## config.mk

```make
export PLATFORM = asap7
export DESIGN_NAME = stall_timer_flat
export DESIGN_NICKNAME = d
export VERILOG_FILES = /design/src/rtl/stall_timer_pkg.sv /design/src/rtl/stall_timer_if.sv /design/src/rtl/stall_timer_chan.sv /design/src/rtl/stall_timer.sv /design/src/flat_wrapper.sv
export SDC_FILE = /design/constraint.sdc
export NUM_CORES = 1
export LEC_CHECK = 0
export BUFFER_PORTS_ARGS = -buffer_cell BUFx4_ASAP7_75t_R
export CAP_MARGIN = 20
export CORE_MARGIN = 1.5
export CORE_UTILIZATION = 60
export CORNER = TC
export DETAILED_ROUTE_END_ITERATION = 8
export MAX_ROUTING_LAYER = M5
export PLACE_DENSITY = 0.86
export SYNTH_ARGS = -nofsm -noshare
export SYNTH_HDL_FRONTEND = slang
export SYNTH_SLANG_ARGS = --single-unit
```

## constraint.sdc

```tcl
# times in ps, capacitances in fF
create_clock -name clk -period 480 [get_ports clk]
set_input_delay 48 -clock clk [delete_from_list [all_inputs] [get_ports clk]]
set_output_delay 48 -clock clk [all_outputs]
set_load 1 [all_outputs]
```

## src/rtl/stall_timer_pkg.sv

```systemverilog
// stall_pkg: shared defaults, channel indices and retrigger-mode encodings for the stall timer
package stall_pkg;
  localparam int NCH_DEF = 4;
  localparam int CNT_W_DEF = 4;
  localparam int STAT_W_DEF = 16;
  localparam int CH_MEM = 0;
  localparam int CH_MUL = 1;
  localparam int CH_BR = 2;
  localparam int CH_EXT = 3;
  localparam int MERGE_RESTART = 0;
  localparam int MERGE_MAX = 1;
endpackage

```

## src/rtl/stall_timer_if.sv

```systemverilog
// stall_timer_if: request/status bundle between the control decoder and the stall timer
interface stall_timer_if
  import stall_pkg::*;
#(
  parameter int NCH = NCH_DEF,
  parameter int CNT_W = CNT_W_DEF,
  parameter int STAT_W = STAT_W_DEF
);
  logic [NCH-1:0] req;
  logic [NCH*CNT_W-1:0] delay;
  logic flush;
  logic pc_en;
  logic [NCH-1:0] busy;
  logic [NCH-1:0] done;
  logic [STAT_W-1:0] stall_cnt;
  modport master (output req, delay, flush, input pc_en, busy, done, stall_cnt);
  modport slave (input req, delay, flush, output pc_en, busy, done, stall_cnt);
endinterface

```

## src/rtl/stall_timer_chan.sv

```systemverilog
// stall_chan: one stall channel with request edge detect, delay counter and busy/done flags
module stall_chan
  import stall_pkg::*;
#(
  parameter int CNT_W = CNT_W_DEF,
  parameter int MERGE = MERGE_RESTART
) (
  input  logic clk,
  input  logic rst_n,
  input  logic req,
  input  logic flush,
  input  logic [CNT_W-1:0] delay,
  output logic busy,
  output logic done
);
  localparam logic [CNT_W-1:0] ONE = CNT_W'(1);
  logic reqQ;
  logic rise;
  logic trig;
  logic [CNT_W-1:0] cnt;
  logic [CNT_W-1:0] cntDec;
  logic [CNT_W-1:0] loadVal;
  logic [CNT_W-1:0] cntNext;
  // cnt holds remaining busy cycles after this one, so a trigger loads D-1 and busy covers the rise cycle
  always_comb begin
    rise = req & ~reqQ;
    trig = rise & (delay != '0) & ~flush;
    cntDec = (cnt != '0) ? cnt - ONE : '0;
    loadVal = (MERGE == MERGE_MAX && cntDec > delay - ONE) ? cntDec : delay - ONE;
    cntNext = flush ? '0 : trig ? loadVal : cntDec;
    busy = (cnt != '0) | trig;
    done = busy & (cntNext == '0) & ~flush;
  end
  // state update; req history tracks req even while flushing so a held request cannot retrigger afterwards
  always_ff @(posedge clk) begin
    if (!rst_n) begin
      cnt <= '0;
      reqQ <= 1'b0;
    end else begin
      cnt <= cntNext;
      reqQ <= req;
    end
  end
endmodule

```

## src/rtl/stall_timer.sv

```systemverilog
// stall_timer: multi-channel PC stall timer with PC enable and saturating stall-cycle statistic
module stall_timer
  import stall_pkg::*;
#(
  parameter int NCH = NCH_DEF,
  parameter int CNT_W = CNT_W_DEF,
  parameter int MERGE = MERGE_RESTART,
  parameter int STAT_W = STAT_W_DEF
) (
  input logic clk,
  input logic rst_n,
  stall_timer_if.slave bus
);
  logic [NCH-1:0] busy;
  logic [NCH-1:0] done;
  logic pcEn;
  logic [STAT_W-1:0] stallCnt;
  for (genvar i = 0; i < NCH; i++) begin : gChan
    stall_chan #(.CNT_W(CNT_W), .MERGE(MERGE)) uChan (
      .clk(clk),
      .rst_n(rst_n),
      .req(bus.req[i]),
      .flush(bus.flush),
      .delay(bus.delay[i*CNT_W +: CNT_W]),
      .busy(busy[i]),
      .done(done[i])
    );
  end
  assign pcEn = ~|busy;
  assign bus.pc_en = pcEn;
  assign bus.busy = busy;
  assign bus.done = done;
  assign bus.stall_cnt = stallCnt;
  // count stalled cycles, holding at all-ones instead of wrapping
  always_ff @(posedge clk) begin
    if (!rst_n) stallCnt <= '0;
    else if (!pcEn && !(&stallCnt)) stallCnt <= stallCnt + STAT_W'(1);
  end
endmodule

```

## src/flat_wrapper.sv

```systemverilog
// flat-port wrapper written by rule: the top's interface ports become plain ports
module stall_timer_flat import stall_pkg::*;
#(
  parameter int NCH = NCH_DEF,
  parameter int CNT_W = CNT_W_DEF,
  parameter int MERGE = MERGE_RESTART,
  parameter int STAT_W = STAT_W_DEF
)
  (clk, rst_n, bus_req, bus_delay, bus_flush, bus_pc_en, bus_busy, bus_done, bus_stall_cnt);
  stall_timer_if #(.NCH(NCH), .CNT_W(CNT_W), .STAT_W(STAT_W)) bus_i ();
  input logic clk;
  input logic rst_n;
  input wire logic [$bits(bus_i.req)-1:0] bus_req;
  input wire logic [$bits(bus_i.delay)-1:0] bus_delay;
  input wire logic [$bits(bus_i.flush)-1:0] bus_flush;
  output wire logic [$bits(bus_i.pc_en)-1:0] bus_pc_en;
  output wire logic [$bits(bus_i.busy)-1:0] bus_busy;
  output wire logic [$bits(bus_i.done)-1:0] bus_done;
  output wire logic [$bits(bus_i.stall_cnt)-1:0] bus_stall_cnt;
  assign bus_i.req = bus_req;
  assign bus_i.delay = bus_delay;
  assign bus_i.flush = bus_flush;
  assign bus_pc_en = bus_i.pc_en;
  assign bus_busy = bus_i.busy;
  assign bus_done = bus_i.done;
  assign bus_stall_cnt = bus_i.stall_cnt;
  stall_timer #(.NCH(NCH), .CNT_W(CNT_W), .MERGE(MERGE), .STAT_W(STAT_W)) u_core (.clk(clk), .rst_n(rst_n), .bus(bus_i));
endmodule
```

## asap7_excerpts/config.mk

```make
# Excerpt of asap7/config.mk
# The design's config.mk overrides what is set with ?=.
export DONT_USE_CELLS          = *x1p*_ASAP7* *xp*_ASAP7*
export DONT_USE_CELLS          += SDF* ICG*
export PLACE_DENSITY ?= 0.60
export MIN_ROUTING_LAYER       ?= M2
export MIN_CLK_ROUTING_LAYER   ?= M4
export MAX_ROUTING_LAYER       ?= M7
```

## asap7_excerpts/tech.lef

```lef
# Excerpt of asap7/lef/asap7_tech_1x_201209.lef
LAYER M2
  TYPE ROUTING ;
  DIRECTION HORIZONTAL ;
  WIDTH 0.018 ;
  PITCH 0.045 0.036 ;
END M2
LAYER M3
  TYPE ROUTING ;
  DIRECTION VERTICAL ;
  PITCH 0.036 ;
  WIDTH 0.018 ;
END M3
LAYER M4
  TYPE ROUTING ;
  DIRECTION HORIZONTAL ;
  PITCH 0.048 ;
  WIDTH 0.024 ;
END M4
LAYER M5
  TYPE ROUTING ;
  DIRECTION VERTICAL ;
  PITCH 0.048 ;
  WIDTH 0.024 ;
END M5
LAYER M6
  TYPE ROUTING ;
  DIRECTION HORIZONTAL ;
  PITCH 0.064 ;
  WIDTH 0.032 ;
END M6
LAYER M7
  TYPE ROUTING ;
  DIRECTION VERTICAL ;
  PITCH 0.064 ;
  WIDTH 0.032 ;
  TYPE ROUTING ;
  DIRECTION VERTICAL ;
END M7
# Excerpt of asap7/lef/asap7sc7p5t_28_R_1x_220121a.lef
SITE asap7sc7p5t
  CLASS CORE ;
  SIZE 0.054 BY 0.270 ;
END asap7sc7p5t
```

## asap7_excerpts/setRC.tcl

```tcl
# Excerpt of asap7/setRC.tcl
# Resistance in kohm and capacitance in fF, per um of wire. Final timing uses extracted values instead.
set_layer_rc -layer M2 -resistance 4.62311E-02 -capacitance 1.84542E-01
set_layer_rc -layer M3 -resistance 3.63251E-02 -capacitance 1.53955E-01
set_layer_rc -layer M4 -resistance 2.03083E-02 -capacitance 1.89434E-01
set_layer_rc -layer M5 -resistance 1.93005E-02 -capacitance 1.71593E-01
set_layer_rc -layer M6 -resistance 1.18619E-02 -capacitance 1.76146E-01
set_layer_rc -layer M7 -resistance 1.25311E-02 -capacitance 1.47030E-01
set_wire_rc -signal -resistance 3.23151E-02 -capacitance 1.73323E-01
set_wire_rc -clock -resistance 5.13971E-02 -capacitance 1.44549E-01
```

## asap7_excerpts/cells.lib

```liberty
/* Excerpt of the cell library that the flow read, with its values unchanged. Cells: for some kinds
   of gate, the type with the most total area after synthesis of run 1. Some cells of the worst
   setup path after synthesis of run 1 are included. Delay tables are given for some arcs of that
   path, cut to the rows and columns near its slews and loads. Of an arc's conditions, only those
   that set its delay on the path are kept. The other tables are samples, cut to their first index
   points. Units and nominal conditions, the same in each file, are given once. Other cells,
   attributes and tables are omitted. */
/* asap7/lib/NLDM/asap7sc7p5t_AO_RVT_TT_nldm_211120.lib.gz */
library (asap7sc7p5t_AO_RVT_TT_nldm_211120) {
  delay_model : table_lookup;
  capacitive_load_unit (1,ff);
  leakage_power_unit : "1pW";
  time_unit : "1ps";
  voltage_unit : "1V";
  input_threshold_pct_fall : 50;
  input_threshold_pct_rise : 50;
  nom_temperature : 25;
  nom_voltage : 0.7;
  output_threshold_pct_fall : 50;
  output_threshold_pct_rise : 50;
  slew_lower_threshold_pct_fall : 10;
  slew_lower_threshold_pct_rise : 10;
  slew_upper_threshold_pct_fall : 90;
  slew_upper_threshold_pct_rise : 90;
  operating_conditions (PVT_0P7V_25C) {
    process : 1;
    temperature : 25;
    voltage : 0.7;
  }
  cell (AO21x1_ASAP7_75t_R) {
    area : 0.08748;
    leakage_power () {
      value : 121.333;
    }
    pin (Y) {
      direction : output;
      function : "(A1 * A2) + (B)";
    }
    pin (A1) {
      direction : input;
      capacitance : 0.556025;
      rise_capacitance : 0.556025;
      fall_capacitance : 0.547479;
    }
    pin (A2) {
      direction : input;
      capacitance : 0.57002;
      rise_capacitance : 0.57002;
      fall_capacitance : 0.56961;
    }
    pin (B) {
      direction : input;
      capacitance : 0.570737;
      rise_capacitance : 0.56451;
      fall_capacitance : 0.570737;
    }
  }
}
/* asap7/lib/NLDM/asap7sc7p5t_INVBUF_RVT_TT_nldm_220122.lib.gz */
library (asap7sc7p5t_INVBUF_RVT_TT_nldm_211120) {
  lu_table_template (delay_template_7x7_x1) {
    variable_1 : input_net_transition;
    variable_2 : total_output_net_capacitance;
  }
  cell (BUFx2_ASAP7_75t_R) {
    area : 0.0729;
    pin (Y) {
      direction : output;
      function : "A";
      timing () {
        related_pin : "A";
        timing_sense : positive_unate;
        timing_type : combinational;
        cell_rise (delay_template_7x7_x1) {
          index_1 ("20, 40");
          index_2 ("5.76, 11.52, 23.04");
          values ( \
            "31.5351, 43.0399, 65.9169", \
            "37.1229, 48.6769, 71.4952" \
          );
        }
        cell_fall (delay_template_7x7_x1) {
          index_1 ("10, 20");
          index_2 ("1.44, 2.88");
          values ( \
            "20.1543, 23.2247", \
            "23.8343, 26.8191" \
          );
        }
      }
    }
    pin (A) {
      direction : input;
      capacitance : 0.534279;
      rise_capacitance : 0.534279;
      fall_capacitance : 0.53423;
    }
  }
  cell (BUFx3_ASAP7_75t_R) {
    area : 0.08748;
    pin (Y) {
      direction : output;
      function : "A";
      timing () {
        related_pin : "A";
        timing_sense : positive_unate;
        timing_type : combinational;
        cell_fall (delay_template_7x7_x1) {
          index_1 ("5, 10");
          index_2 ("2.88, 5.76, 11.52, 23.04");
          values ( \
            "18.8667, 22.6254, 29.2754, 41.9648", \
            "20.5664, 24.3236, 30.9962, 43.6936" \
          );
        }
      }
    }
    pin (A) {
      direction : input;
      capacitance : 0.62959;
      rise_capacitance : 0.62959;
      fall_capacitance : 0.629566;
    }
  }
  cell (INVx2_ASAP7_75t_R) {
    area : 0.05832;
    pin (Y) {
      direction : output;
      function : "!A";
      timing () {
        related_pin : "A";
        timing_sense : negative_unate;
        timing_type : combinational;
        cell_rise (delay_template_7x7_x1) {
          index_1 ("10, 20");
          index_2 ("2.88, 5.76");
          values ( \
            "11.1874, 16.9408", \
            "14.8192, 20.7805" \
          );
        }
      }
    }
    pin (A) {
      direction : input;
      capacitance : 1.19281;
      rise_capacitance : 1.19281;
      fall_capacitance : 1.19161;
    }
  }
}
/* asap7/lib/NLDM/asap7sc7p5t_OA_RVT_TT_nldm_211120.lib.gz */
library (asap7sc7p5t_OA_RVT_TT_nldm_211120) {
  lu_table_template (delay_template_7x7_x1) {
    variable_1 : input_net_transition;
    variable_2 : total_output_net_capacitance;
  }
  cell (OA211x2_ASAP7_75t_R) {
    area : 0.11664;
    pin (Y) {
      direction : output;
      function : "(A1 * B * C) + (A2 * B * C)";
      timing () {
        related_pin : "B";
        timing_sense : positive_unate;
        timing_type : combinational;
        when : "(A1 * A2 * C)";
        cell_fall (delay_template_7x7_x1) {
          index_1 ("5, 10");
          index_2 ("1.44, 2.88, 5.76");
          values ( \
            "35.09, 39.0991, 45.5272", \
            "36.8354, 40.8781, 47.2683" \
          );
        }
      }
    }
    pin (A1) {
      direction : input;
      capacitance : 0.488092;
      rise_capacitance : 0.483123;
      fall_capacitance : 0.488092;
    }
    pin (A2) {
      direction : input;
      capacitance : 0.516908;
      rise_capacitance : 0.516651;
      fall_capacitance : 0.516908;
    }
    pin (B) {
      direction : input;
      capacitance : 0.393812;
      rise_capacitance : 0.393812;
      fall_capacitance : 0.387549;
    }
    pin (C) {
      direction : input;
      capacitance : 0.404454;
      rise_capacitance : 0.404454;
      fall_capacitance : 0.395856;
    }
  }
  cell (OAI21x1_ASAP7_75t_R) {
    area : 0.11664;
    leakage_power () {
      value : 140.085;
    }
    pin (Y) {
      direction : output;
      function : "(!A1 * !A2) + (!B)";
    }
    pin (A1) {
      direction : input;
      capacitance : 1.1124;
      rise_capacitance : 1.1124;
      fall_capacitance : 1.09705;
    }
    pin (A2) {
      direction : input;
      capacitance : 0.952497;
      rise_capacitance : 0.952497;
      fall_capacitance : 0.952422;
    }
    pin (B) {
      direction : input;
      capacitance : 1.25069;
      rise_capacitance : 1.24855;
      fall_capacitance : 1.25069;
    }
  }
}
/* asap7/lib/NLDM/asap7sc7p5t_SEQ_RVT_TT_nldm_220123.lib */
library (asap7sc7p5t_SEQ_RVT_TT_nldm_220123) {
  power_lut_template (passive_power_template_7x1) {
    variable_1 : input_transition_time;
  }
  cell (DFFHQNx1_ASAP7_75t_R) {
    area : 0.2916;
    leakage_power () {
      value : 229.737;
    }
    pin (QN) {
      direction : output;
      function : "IQN";
    }
    pin (CLK) {
      direction : input;
      capacitance : 0.474736;
      rise_capacitance : 0.474467;
      fall_capacitance : 0.474736;
      internal_power () {
        when : "(!D * !QN)";
        fall_power (passive_power_template_7x1) {
          index_1 ("5, 10");
          values ( \
            "0.573837, 0.570405" \
          );
        }
      }
    }
    pin (D) {
      direction : input;
      capacitance : 0.558822;
      rise_capacitance : 0.558822;
      fall_capacitance : 0.555706;
    }
    ff (IQN,IQNN) {
      clocked_on : "CLK";
      next_state : "!D";
    }
  }
}
/* asap7/lib/NLDM/asap7sc7p5t_SIMPLE_RVT_TT_nldm_211120.lib.gz */
library (asap7sc7p5t_SIMPLE_RVT_TT_nldm_211120) {
  lu_table_template (delay_template_7x7_x1) {
    variable_1 : input_net_transition;
    variable_2 : total_output_net_capacitance;
  }
  cell (AND3x1_ASAP7_75t_R) {
    area : 0.08748;
    pin (Y) {
      direction : output;
      function : "(A * B * C)";
      timing () {
        related_pin : "B";
        timing_sense : positive_unate;
        timing_type : combinational;
        cell_rise (delay_template_7x7_x1) {
          index_1 ("20, 40");
          index_2 ("0.72, 1.44");
          values ( \
            "26.3619, 30.0796", \
            "30.2558, 34.1009" \
          );
        }
      }
    }
    pin (A) {
      direction : input;
      capacitance : 0.589755;
      rise_capacitance : 0.589102;
      fall_capacitance : 0.589755;
    }
    pin (B) {
      direction : input;
      capacitance : 0.553015;
      rise_capacitance : 0.553015;
      fall_capacitance : 0.541101;
    }
    pin (C) {
      direction : input;
      capacitance : 0.55229;
      rise_capacitance : 0.55229;
      fall_capacitance : 0.539277;
    }
  }
  cell (NAND2x1_ASAP7_75t_R) {
    area : 0.08748;
    leakage_power () {
      value : 91.2355;
    }
    pin (Y) {
      direction : output;
      function : "(!A) + (!B)";
    }
    pin (A) {
      direction : input;
      capacitance : 0.990183;
      rise_capacitance : 0.990183;
      fall_capacitance : 0.953971;
    }
    pin (B) {
      direction : input;
      capacitance : 0.990331;
      rise_capacitance : 0.988843;
      fall_capacitance : 0.990331;
    }
  }
}
```

The excerpt's cells in the synthesized netlist of run 1.
Instances and area: DFFHQNx1 (count 36, area of all instances 10.498 um^2); NAND2x1 (count 23, area of all instances 2.012 um^2); OAI21x1 (count 16, area of all instances 1.866 um^2); AO21x1 (count 16, area of all instances 1.400 um^2); AND3x1 (count 15, area of all instances 1.312 um^2); OA211x2 (count 11, area of all instances 1.283 um^2); BUFx2 (count 12, area of all instances 0.875 um^2); BUFx3 (count 1, area of all instances 0.087 um^2); INVx2 (count 1, area of all instances 0.058 um^2); other types (18) (count 135, area of all instances 12.189 um^2); total (count 266, area of all instances 31.580 um^2).

Worst setup path after synthesis of run 1, arc by arc. No wires, ideal clock.

Path type: input to output. Arrival at the input port: 48.0 ps.

Arc by arc: BUFx3 (arc A -> Y, edge in and out fall -> fall, input transition 0.0 ps, fanout 8, load capacitance 6.54 fF, arc delay 21.8 ps, output arrival 69.8 ps); INVx2 (arc A -> Y, edge in and out fall -> rise, input transition 19.2 ps, fanout 7, load capacitance 3.85 fF, arc delay 16.5 ps, output arrival 86.3 ps); BUFx2 (arc A -> Y, edge in and out rise -> rise, input transition 20.8 ps, fanout 10, load capacitance 6.38 fF, arc delay 33.0 ps, output arrival 119.3 ps); AND3x1 (arc B -> Y, edge in and out rise -> rise, input transition 31.6 ps, fanout 1, load capacitance 1.25 fF, arc delay 31.4 ps, output arrival 150.7 ps); OAI21x1 (arc B -> Y, edge in and out rise -> fall, input transition 17.7 ps, fanout 2, load capacitance 1.16 fF, arc delay 13.3 ps, output arrival 164.0 ps); OA21x2 (arc A2 -> Y, edge in and out fall -> fall, input transition 14.8 ps, fanout 2, load capacitance 1.46 fF, arc delay 26.7 ps, output arrival 190.7 ps); AND5x1 (arc C -> Y, edge in and out fall -> fall, input transition 11.4 ps, fanout 1, load capacitance 0.39 fF, arc delay 22.3 ps, output arrival 213.0 ps); OA211x2 (arc B -> Y, edge in and out fall -> fall, input transition 7.1 ps, fanout 1, load capacitance 0.53 fF, arc delay 33.3 ps, output arrival 246.3 ps); BUFx2 (arc A -> Y, edge in and out fall -> fall, input transition 12.5 ps, fanout 1, load capacitance 1.00 fF, arc delay 20.1 ps, output arrival 266.4 ps).

Arrival: 266.4 ps. Required time: 432.0 ps. Slack: 165.6 ps.

==> out/results.tsv, run 1 <==
metric	value	unit
WL M3	269	um
Slew Viols, Final	0	
vias in the first global route	2233	
actual slew at the worst max-slew pin	124.4	ps
largest net degree at the start of global routing	26	
nets@finish	327	
drt first pass iters	4	
PD cells	5122	nW/um2
Max Buffers Root-to-Sink	2	
commonest non-fill, non-tap cell in the layout	BUFx4	
global-route wire length before repair	957	um
ANT nets after route	0	
CTS tree	built	
WL M2	232	um
clock sink count	36	
CTS buffer count	5	
Worst Path Required	432	ps
Final Critical Period	378.3	ps
io pins	48	
CP max FO	16	
startpoint types	input pin	
multi-input logic area	18.27	um2
share of layout cells above drive strength 1	0.3520	
CP Class	input pin to primary output	
sequential-to-total area share from yosys stat	0.3324	
Clock Root Buffer	BUFx2	
DR vias/cell	6.758	
Avg WL per Cell	1.680	um
Cell Area, Synth	31.58	um2
endpoints failing setup	0	
CP Capture Point	bus_done[3]	
period utilisation layout	0.7881	
vias after detailed routing	2406	
M4 WL	56	um
RR Endpoint	u_core.bus.stall_cnt[11]	
Iteration-0 DRC Markers	86	
Fin. Hold Viols	0	
dpl cells	349	
Synth cell types	27	
Clk pwr share	0.249	
pre-CTS WS	106.8	ps
Worst Path Arrival	330	ps
Logic pwr share	0.247	
Setup Total Neg Slack	0	ps
Remaining DRCs	0	
die height	10.25	um
clock slew at reported path FFs	34	ps
max-cap viol count	0	
H-tree depth	2	
grt ovf	0	
Worst Reg-to-Reg Cells	6	
Reg area	10.50	um2
RSZ-0062 raised after global routing	no	
Max VDD drop	0.001618	V
total core area	50.80	um2
Worst Hold Class	input pin to flop	
internal power	0.1332	mW
Pleak	35.33	nW
row count	26	
GRT Total Usage	0.09379	
status	complete, no violations	
Post-CTS Setup Repair Bufs	0	
final std cells w/o fill	356	
Critical Path Sink Type	primary output	
YS warnings	1	
Hold Buf Count CTS	0	
PostCTS Resize Cnt	0	
final WL	598	um
syn avg cell area	0.1187	um2
launch point of the worst reg-to-reg path	u_core.bus.stall_cnt[2]	
syn nets	289	
Detail Placement HPWL	471	um
Critical Path Start	bus_flush	
die width	10.25	um
commonest non-fill, non-tap cells in the layout	BUFx4, DFFHQNx1, INVx1, NAND2x1	
r2r setup slk	136	ps
Clock Latency Late Sink	53	ps
area grow syn2layout	17.45	%
Sw Ratio	0.2986	
Flop pwr share	0.504	
max_slew headroom	0.6111	
ant diodes	0	
Synth Instances	266	
Switch Pwr	0.05673	mW
final setup margin	101.7	ps
Fillers	269	
f_max	2643	MHz
Initial Util	0.6217	
Final Skew	4.683	ps
IO Port Bufs	47	
Final Wtd Congestion	0.6113	
Seq cells post-synth	36	
Die ar.	105.1	um2
[synthesized netlist by cell type, drive strengths merged]
library cell,count,area share
OR3,14,0.039
AOI21,3,0.011
AO21,16,0.044
INV,32,0.045
AO221,1,0.0046
AND2,7,0.019
OR2,15,0.042
AO32,1,0.0037
OAI21,16,0.059
AND5,3,0.011
XNOR2,4,0.020
OR4,9,0.031
AND3,15,0.042
AND4,13,0.043
OA211,11,0.041
NOR2,16,0.044
BUF,16,0.044
OA21,9,0.029
NOR3,6,0.030
DFFHQN,36,0.33
NAND2,23,0.064
[critical path, cell delays in order]
cell and delay, ps:
BUFx4 30, INVx2 34, AND4x1 68, NOR2x1 31, INVx1 21, AND5x1 42
OA211x2 28, BUFx4 23
[state kept, by name (all words and copies together), names as in the netlist]
name                     cells
u_core.gChan.uChan.cnt      16
u_core.bus.stall_cnt        16
u_core.gChan.uChan.reqQ      4
[how the worst min path moves through the flow]
| stage | from | endpoint | slack (ps) | cells after the start |
|---|---|---|---|---|
| 2_1_floorplan | bus_req[0] | u_core.gChan[0].uChan.reqQ | 55 | 1 |
| 3_3_place_gp | u_core.bus.stall_cnt[15] | u_core.bus.stall_cnt[15] | 59 | 1 |
| 3_5_place_dp | u_core.bus.stall_cnt[15] | u_core.bus.stall_cnt[15] | 60 | 1 |
| 4_1_cts | bus_flush | u_core.gChan[1].uChan.cnt[2] | 16 | 2 |
| 5_1_grt | bus_flush | u_core.gChan[1].uChan.cnt[2] | 14 | 2 |
| 6_report | bus_flush | u_core.gChan[1].uChan.cnt[2] | 16 | 2 |
[per-layer routing]
| layer | global-route usage | part of all wire |
|---|---|---|
| M7 | - | 0 |
| M6 | - | 0 |
| M5 | 0.03320 | 0.067 |
| M4 | 0.03006 | 0.094 |
| M3 | 0.1286 | 0.45 |
| M2 | 0.1632 | 0.39 |
[cells by family (layout without fill, tap and decap cells)]
| kind of cell | count (synthesis) | count (layout) | share of synthesized area |
|---|---|---|---|
| flip-flops | 36 | 36 | 0.3324 |
| AO/OA/AOI/OAI | 57 | 57 | 0.1925 |
| XOR/XNOR | 4 | 4 | 0.02031 |
| buffers and inverters | 48 | 86 | 0.08910 |
| AND/OR/NAND/NOR | 121 | 121 | 0.3657 |
[layout make-up]
| cell class | count | area share |
|---|---|---|
| clock buffer | 7 | 0.01612 |
| inverter | 32 | 0.03813 |
| multi-input combinational | 182 | 0.4925 |
| sequential | 36 | 0.2830 |
| tap | 52 | 0.04088 |
| timing repair buffer | 47 | 0.1293 |
[power by group through the flow]
stage | Combinational (mW) | Clock [mW] | Sequential [mW]
5_1_grt | 0.0491 | 0.0492 | 0.0960
4_1_cts | 0.0471 | 0.0473 | 0.0957
6_report | 0.0470 | 0.0473 | 0.0957
2_1_floorplan | 0.0361 | 0 | 0.0992
3_5_place_dp | 0.0470 | 0 | 0.0996
3_3_place_gp | 0.0466 | 0 | 0.0996
[metrics by stage]
| step | hold WS (ps) | cell area (um2) | util | power [mW] |
|---|---|---|---|---|
| floorplan | 55.03 | 31.58 | - | 0.1352 |
| global placement | 59.35 | 36.49 | 0.7184 | 0.1462 |
| detailed placement | 59.53 | 36.49 | 0.7184 | 0.1466 |
| CTS | 15.95 | 37.09 | 0.7302 | 0.1901 |
| global route | 14.10 | 37.09 | 0.7302 | 0.1943 |
| finish | 15.99 | 37.09 | 0.7302 | 0.1900 |
(Power assumes the default switching activity.)
==> run 2, diff against run 1 <==
Settings changed: CORE_UTILIZATION 60 to 56, PLACE_DENSITY 0.86 to 0.82.
Clock period 480 ps to 390 ps, I/O delays scaled along.
==> run 2 against run 1 <==
Against the previous run:
- core utilization decreased by 4.1 points
- final cell count increased by 0.84%
- via count decreased by 0.87%
- worst hold slack got worse by 10 ps
==> out/results.tsv, run 2 (synthesized netlist as in run 1, its figures left out) <==
metric	value	unit
Max Buffers Root-to-Sink	2	
RR Endpoint	u_core.bus.stall_cnt[11]	
PostCTS Resize Cnt	0	
ANT nets after route	0	
total core area	54.33	um2
io pins	48	
period utilisation layout	0.9142	
DR vias/cell	6.643	
Clock Latency Late Sink	53	ps
final std cells w/o fill	359	
Worst Path Buf+Inv	4	
r2r setup slk	55	ps
Reg area	10.50	um2
CP Depth	8	
Pleak	35.81	nW
Iteration-0 DRC Markers	47	
WHS Path Cells	2	
die height	10.51	um
CTS tree	built	
CP dominant cell by count	BUFx4	
die width	10.51	um
f_max	2805	MHz
grt ovf	0	
Fillers	297	
Final Critical Period	356.5	ps
GRT Total Usage	0.08848	
commonest non-fill, non-tap cell in the layout	BUFx4	
drt first pass iters	3	
largest net degree at the start of global routing	26	
Worst Path Arrival	318	ps
H-tree depth	2	
Clock Root Buffer	BUFx2	
CP Class	input pin to primary output	
launch point of the worst reg-to-reg path	u_core.bus.stall_cnt[2]	
global-route wire length before repair	990	um
Post-CTS Setup Repair Bufs	0	
Avg WL per Cell	1.627	um
vias after detailed routing	2385	
IO Port Bufs	47	
Slew Viols, Final	0	
PD cells	6704	nW/um2
internal power	0.1806	mW
Remaining DRCs	0	
Flop pwr share	0.469	
Die ar.	110.4	um2
Clk pwr share	0.302	
Initial Util	0.5813	
Worst Path Required	351	ps
max-cap viol count	0	
Final Skew	5.452	ps
clock sink count	36	
row count	27	
Total Power	0.2510	mW
actual slew at the worst max-slew pin	120.3	ps
ant diodes	0	
CP max FO	16	
multi-input logic area	18.27	um2
max_slew headroom	0.6242	
CTS buffer count	5	
Setup Total Neg Slack	0	ps
Worst Hold Class	input pin to flop	
Slowest cell on crit path	AND4x1	
slowest cell delay on critical path	68	ps
CP Capture Point	bus_done[3]	
status	complete, no violations	
Worst Reg-to-Reg Cells	6	
CP cell instances	BUFx4, INVx2, AND4x1, NOR2x1, INVx1, AND5x1, OA211x2, BUFx4	
post-layout util	0.6892	
startpoint types	input pin	
share of layout cells above drive strength 1	0.3541	
kind of cell adding the most delay to the critical path	simple AND/OR/NAND/NOR gates	
final WL	584	um
vias in the first global route	2299	
Fin. Hold Viols	0	
Critical Path Start	bus_flush	
Critical Path Sink Type	primary output	
endpoints failing setup	0	
dpl cells	351	
Sw Ratio	0.2804	
commonest non-fill, non-tap cells in the layout	BUFx4, DFFHQNx1, INVx1, NAND2x1	
Final Wtd Congestion	0.6077	
worst hold slack	5.957	ps
Hold Buf Count CTS	0	
area grow syn2layout	18.56	%
Logic pwr share	0.229	
nets@finish	327	
Switch Pwr	0.07039	mW
Detail Placement HPWL	468	um
Max VDD drop	0.001521	V
clock slew at reported path FFs	35	ps
RSZ-0062 raised after global routing	no	
-- run 2: routing by layer --
| metal | wire length (um) | global-route usage | share of wire | vias to the layer above |
|---|---|---|---|---|
| M2 | 230 | 0.1477 | 0.39 | 1222 |
| M5 | 39 | 0.03625 | 0.067 | 0 |
| M6 | 0 | - | 0 | 0 |
| M1 | - | - | - | 985 |
| M7 | 0 | - | 0 | - |
| M3 | 257 | 0.1253 | 0.44 | 146 |
| M4 | 56 | 0.02446 | 0.096 | 32 |
-- run 2: per-stage QoR --
stage               worst slack, ps  area, um2
finish                        33.46      37.44
global route                  22.80      37.44
CTS                           33.88      37.44
detailed placement            35.25      36.55
global placement              40.29      36.55
floorplan                     79.80      31.58
-- run 2: area by class of cell --
| class | count | share of cell area |
|---|---|---|
| inverters | 32 | 0.03777 |
| repair buffers | 47 | 0.1281 |
| well taps | 54 | 0.04206 |
| flip-flops and latches | 36 | 0.2804 |
| clock buffers | 8 | 0.02375 |
| multi-input cells | 182 | 0.4879 |
-- run 2: power groups by stage --
| stage | clock network [mW] | logic [mW] | registers, mW |
|---|---|---|---|
| after floorplan | 0 | 0.0444 | 0.122 |
| final | 0.0758 | 0.0575 | 0.118 |
| after global routing | 0.0802 | 0.0602 | 0.118 |
| after CTS | 0.0764 | 0.0577 | 0.118 |
| after detailed placement | 0 | 0.0576 | 0.123 |
| after global placement | 0 | 0.0572 | 0.123 |
-- run 2: worst min path at each step --
| stage | slack [ps] | endpoint | startpoint |
|---|---|---|---|
| 6_report | 6 | u_core.gChan[1].uChan.cnt[2] | bus_flush |
| 4_1_cts | 4 | u_core.gChan[1].uChan.cnt[2] | bus_flush |
| 5_1_grt | 0.4 | u_core.gChan[1].uChan.cnt[2] | bus_flush |
| 3_3_place_gp | 59 | u_core.bus.stall_cnt[15] | u_core.bus.stall_cnt[15] |
| 2_1_floorplan | 46 | u_core.gChan[0].uChan.reqQ | bus_req[0] |
| 3_5_place_dp | 59 | u_core.bus.stall_cnt[15] | u_core.bus.stall_cnt[15] |
==> run 3, diff against run 2 <==
Settings changed: CORE_UTILIZATION 56 to 57, CTS_BUF_LIST set to BUFx8_ASAP7_75t_R, PLACE_DENSITY 0.82 to 0.83.
==> run 3 against run 2 <==
Against the previous run:
- setup slack improved by 1.8 ps
- critical endpoint is now bus_done[1]
- first-iteration DRC count increased by 21%
- non-clock buffer count unchanged
- largest cell class unchanged
- count of clock-buffer cells in the layout decreased by 2
==> out/results.tsv, run 3 (synthesized netlist as in run 1, its figures left out) <==
metric	value	unit
status	complete, no violations	
max_slew headroom	0.6271	
startpoint types	input pin	
PD cells	7138	nW/um2
grt ovf	0	
Worst Path Arrival	316	ps
Iteration-0 DRC Markers	57	
actual slew at the worst max-slew pin	119.3	ps
Critical Path Sink Type	primary output	
nets@finish	327	
area grow syn2layout	19.44	%
Pleak	36.25	nW
DR vias/cell	6.563	
Setup Total Neg Slack	0	ps
Final Critical Period	354.8	ps
Slew Viols, Final	0	
commonest non-fill, non-tap cells in the layout	BUFx4, DFFHQNx1, INVx1, NAND2x1	
Final Wtd Congestion	0.6494	
Die ar.	109.1	um2
row count	27	
largest net degree at the start of global routing	26	
clock slew at reported path FFs	15	ps
endpoints failing setup	0	
drt first pass iters	2	
Clock Root Buffer	BUFx8	
H-tree depth	2	
Initial Util	0.5856	
PostCTS Resize Cnt	0	
io pins	48	
die width	10.44	um
CTS buffer count	5	
ANT nets after route	0	
Max Buffers Root-to-Sink	2	
total core area	53.93	um2
r2r setup slk	56	ps
post-layout util	0.6994	
period utilisation layout	0.9097	
Hold Buf Count CTS	0	
Max VDD drop	0.002261	V
Remaining DRCs	0	
RR Endpoint	u_core.bus.stall_cnt[11]	
CTS tree	built	
Final Skew	2.142	ps
share of layout cells above drive strength 1	0.3541	
CP Class	input pin to primary output	
Worst Hold Class	input pin to flop	
GRT Total Usage	0.08916	
Avg WL per Cell	1.669	um
Detail Placement HPWL	474.6	um
vias after detailed routing	2356	
CP Capture Point	bus_done[1]	
f_max	2819	MHz
Post-CTS Setup Repair Bufs	0	
Worst Path Required	351	ps
Clock Latency Late Sink	48	ps
IO Port Bufs	47	
Fin. Hold Viols	0	
launch point of the worst reg-to-reg path	u_core.bus.stall_cnt[2]	
clock sink count	36	
global-route wire length before repair	988	um
CP max FO	16	
Worst Reg-to-Reg Cells	6	
RSZ-0062 raised after global routing	no	
die height	10.44	um
Critical Path Start	bus_flush	
ant diodes	0	
vias in the first global route	2294	
final WL	599	um
max-cap viol count	0	
commonest non-fill, non-tap cell in the layout	BUFx4	
## run 3: cell count changes in the layout (fill, tap and decap cells not counted)
cell | before | now
BUFx4f | 1 | 0
INVx2 | 1 | 3
BUFx2 | 5 | 0
BUFx10 | 2 | 0
BUFx8 | 0 | 6
## run 3: critical path, stage by stage
cell	delay, ps
BUFx4	30
INVx2	33
AND4x1	68
NOR2x1	32
INVx1	21
AND5x1	40
OA211x2	27
BUFx4	23
## run 3: metal layers
metal  GRT usage  routed length (um)  vias to the layer above  share of wire
M7             -                   0                        -              0
M6             -                   0                        0              0
M5       0.03361                  38                        0          0.063
M4       0.02337                  48                       33          0.080
M3        0.1321                 276                      145           0.46
M2        0.1464                 236                     1193           0.39
M1             -                   -                      985              -
## run 3: layout make-up
type,count,area (um2)
multi-input cells,182,18.27
flip-flops and latches,36,10.50
repair buffers,47,4.797
clock buffers,6,1.050
fillers,304,16.21
well taps,54,1.575
clock inverters,2,0.1166
inverters,32,1.414
## run 3: report_power, final
part / switching (mW) / leakage [nW] / internal, mW
combinational: 0.0297 / 26.8 / 0.0280
clock: 0.0389 / 1.53 / 0.0534
sequential: 0.00421 / 7.96 / 0.115
## run 3: per-stage QoR
stage          cell area [um2]  cells  total power [mW]  worst slack [ps]  hold WS [ps]
3_3_place_gp             36.55    351            0.1798             40.60         58.92
3_5_place_dp             36.55    351            0.1802             37.16         58.54
2_1_floorplan            31.58    266            0.1664             79.80         46.03
6_report                 37.72    359            0.2692             35.22         18.38
5_1_grt                  37.72    359            0.2760             26.54         17.38
4_1_cts                  37.72    359            0.2703             37.60         17.28
## run 3: worst min-delay path by stage
stage	slack, ps	depth (start not counted)	end	from
2_1_floorplan	46	1	u_core.gChan[0].uChan.reqQ	bus_req[0]
3_3_place_gp	59	1	u_core.bus.stall_cnt[15]	u_core.bus.stall_cnt[15]
3_5_place_dp	59	1	u_core.bus.stall_cnt[15]	u_core.bus.stall_cnt[15]
4_1_cts	17	2	u_core.gChan[1].uChan.cnt[2]	bus_flush
5_1_grt	17	2	u_core.gChan[3].uChan.cnt[2]	bus_flush
6_report	18	2	u_core.gChan[3].uChan.cnt[2]	bus_flush
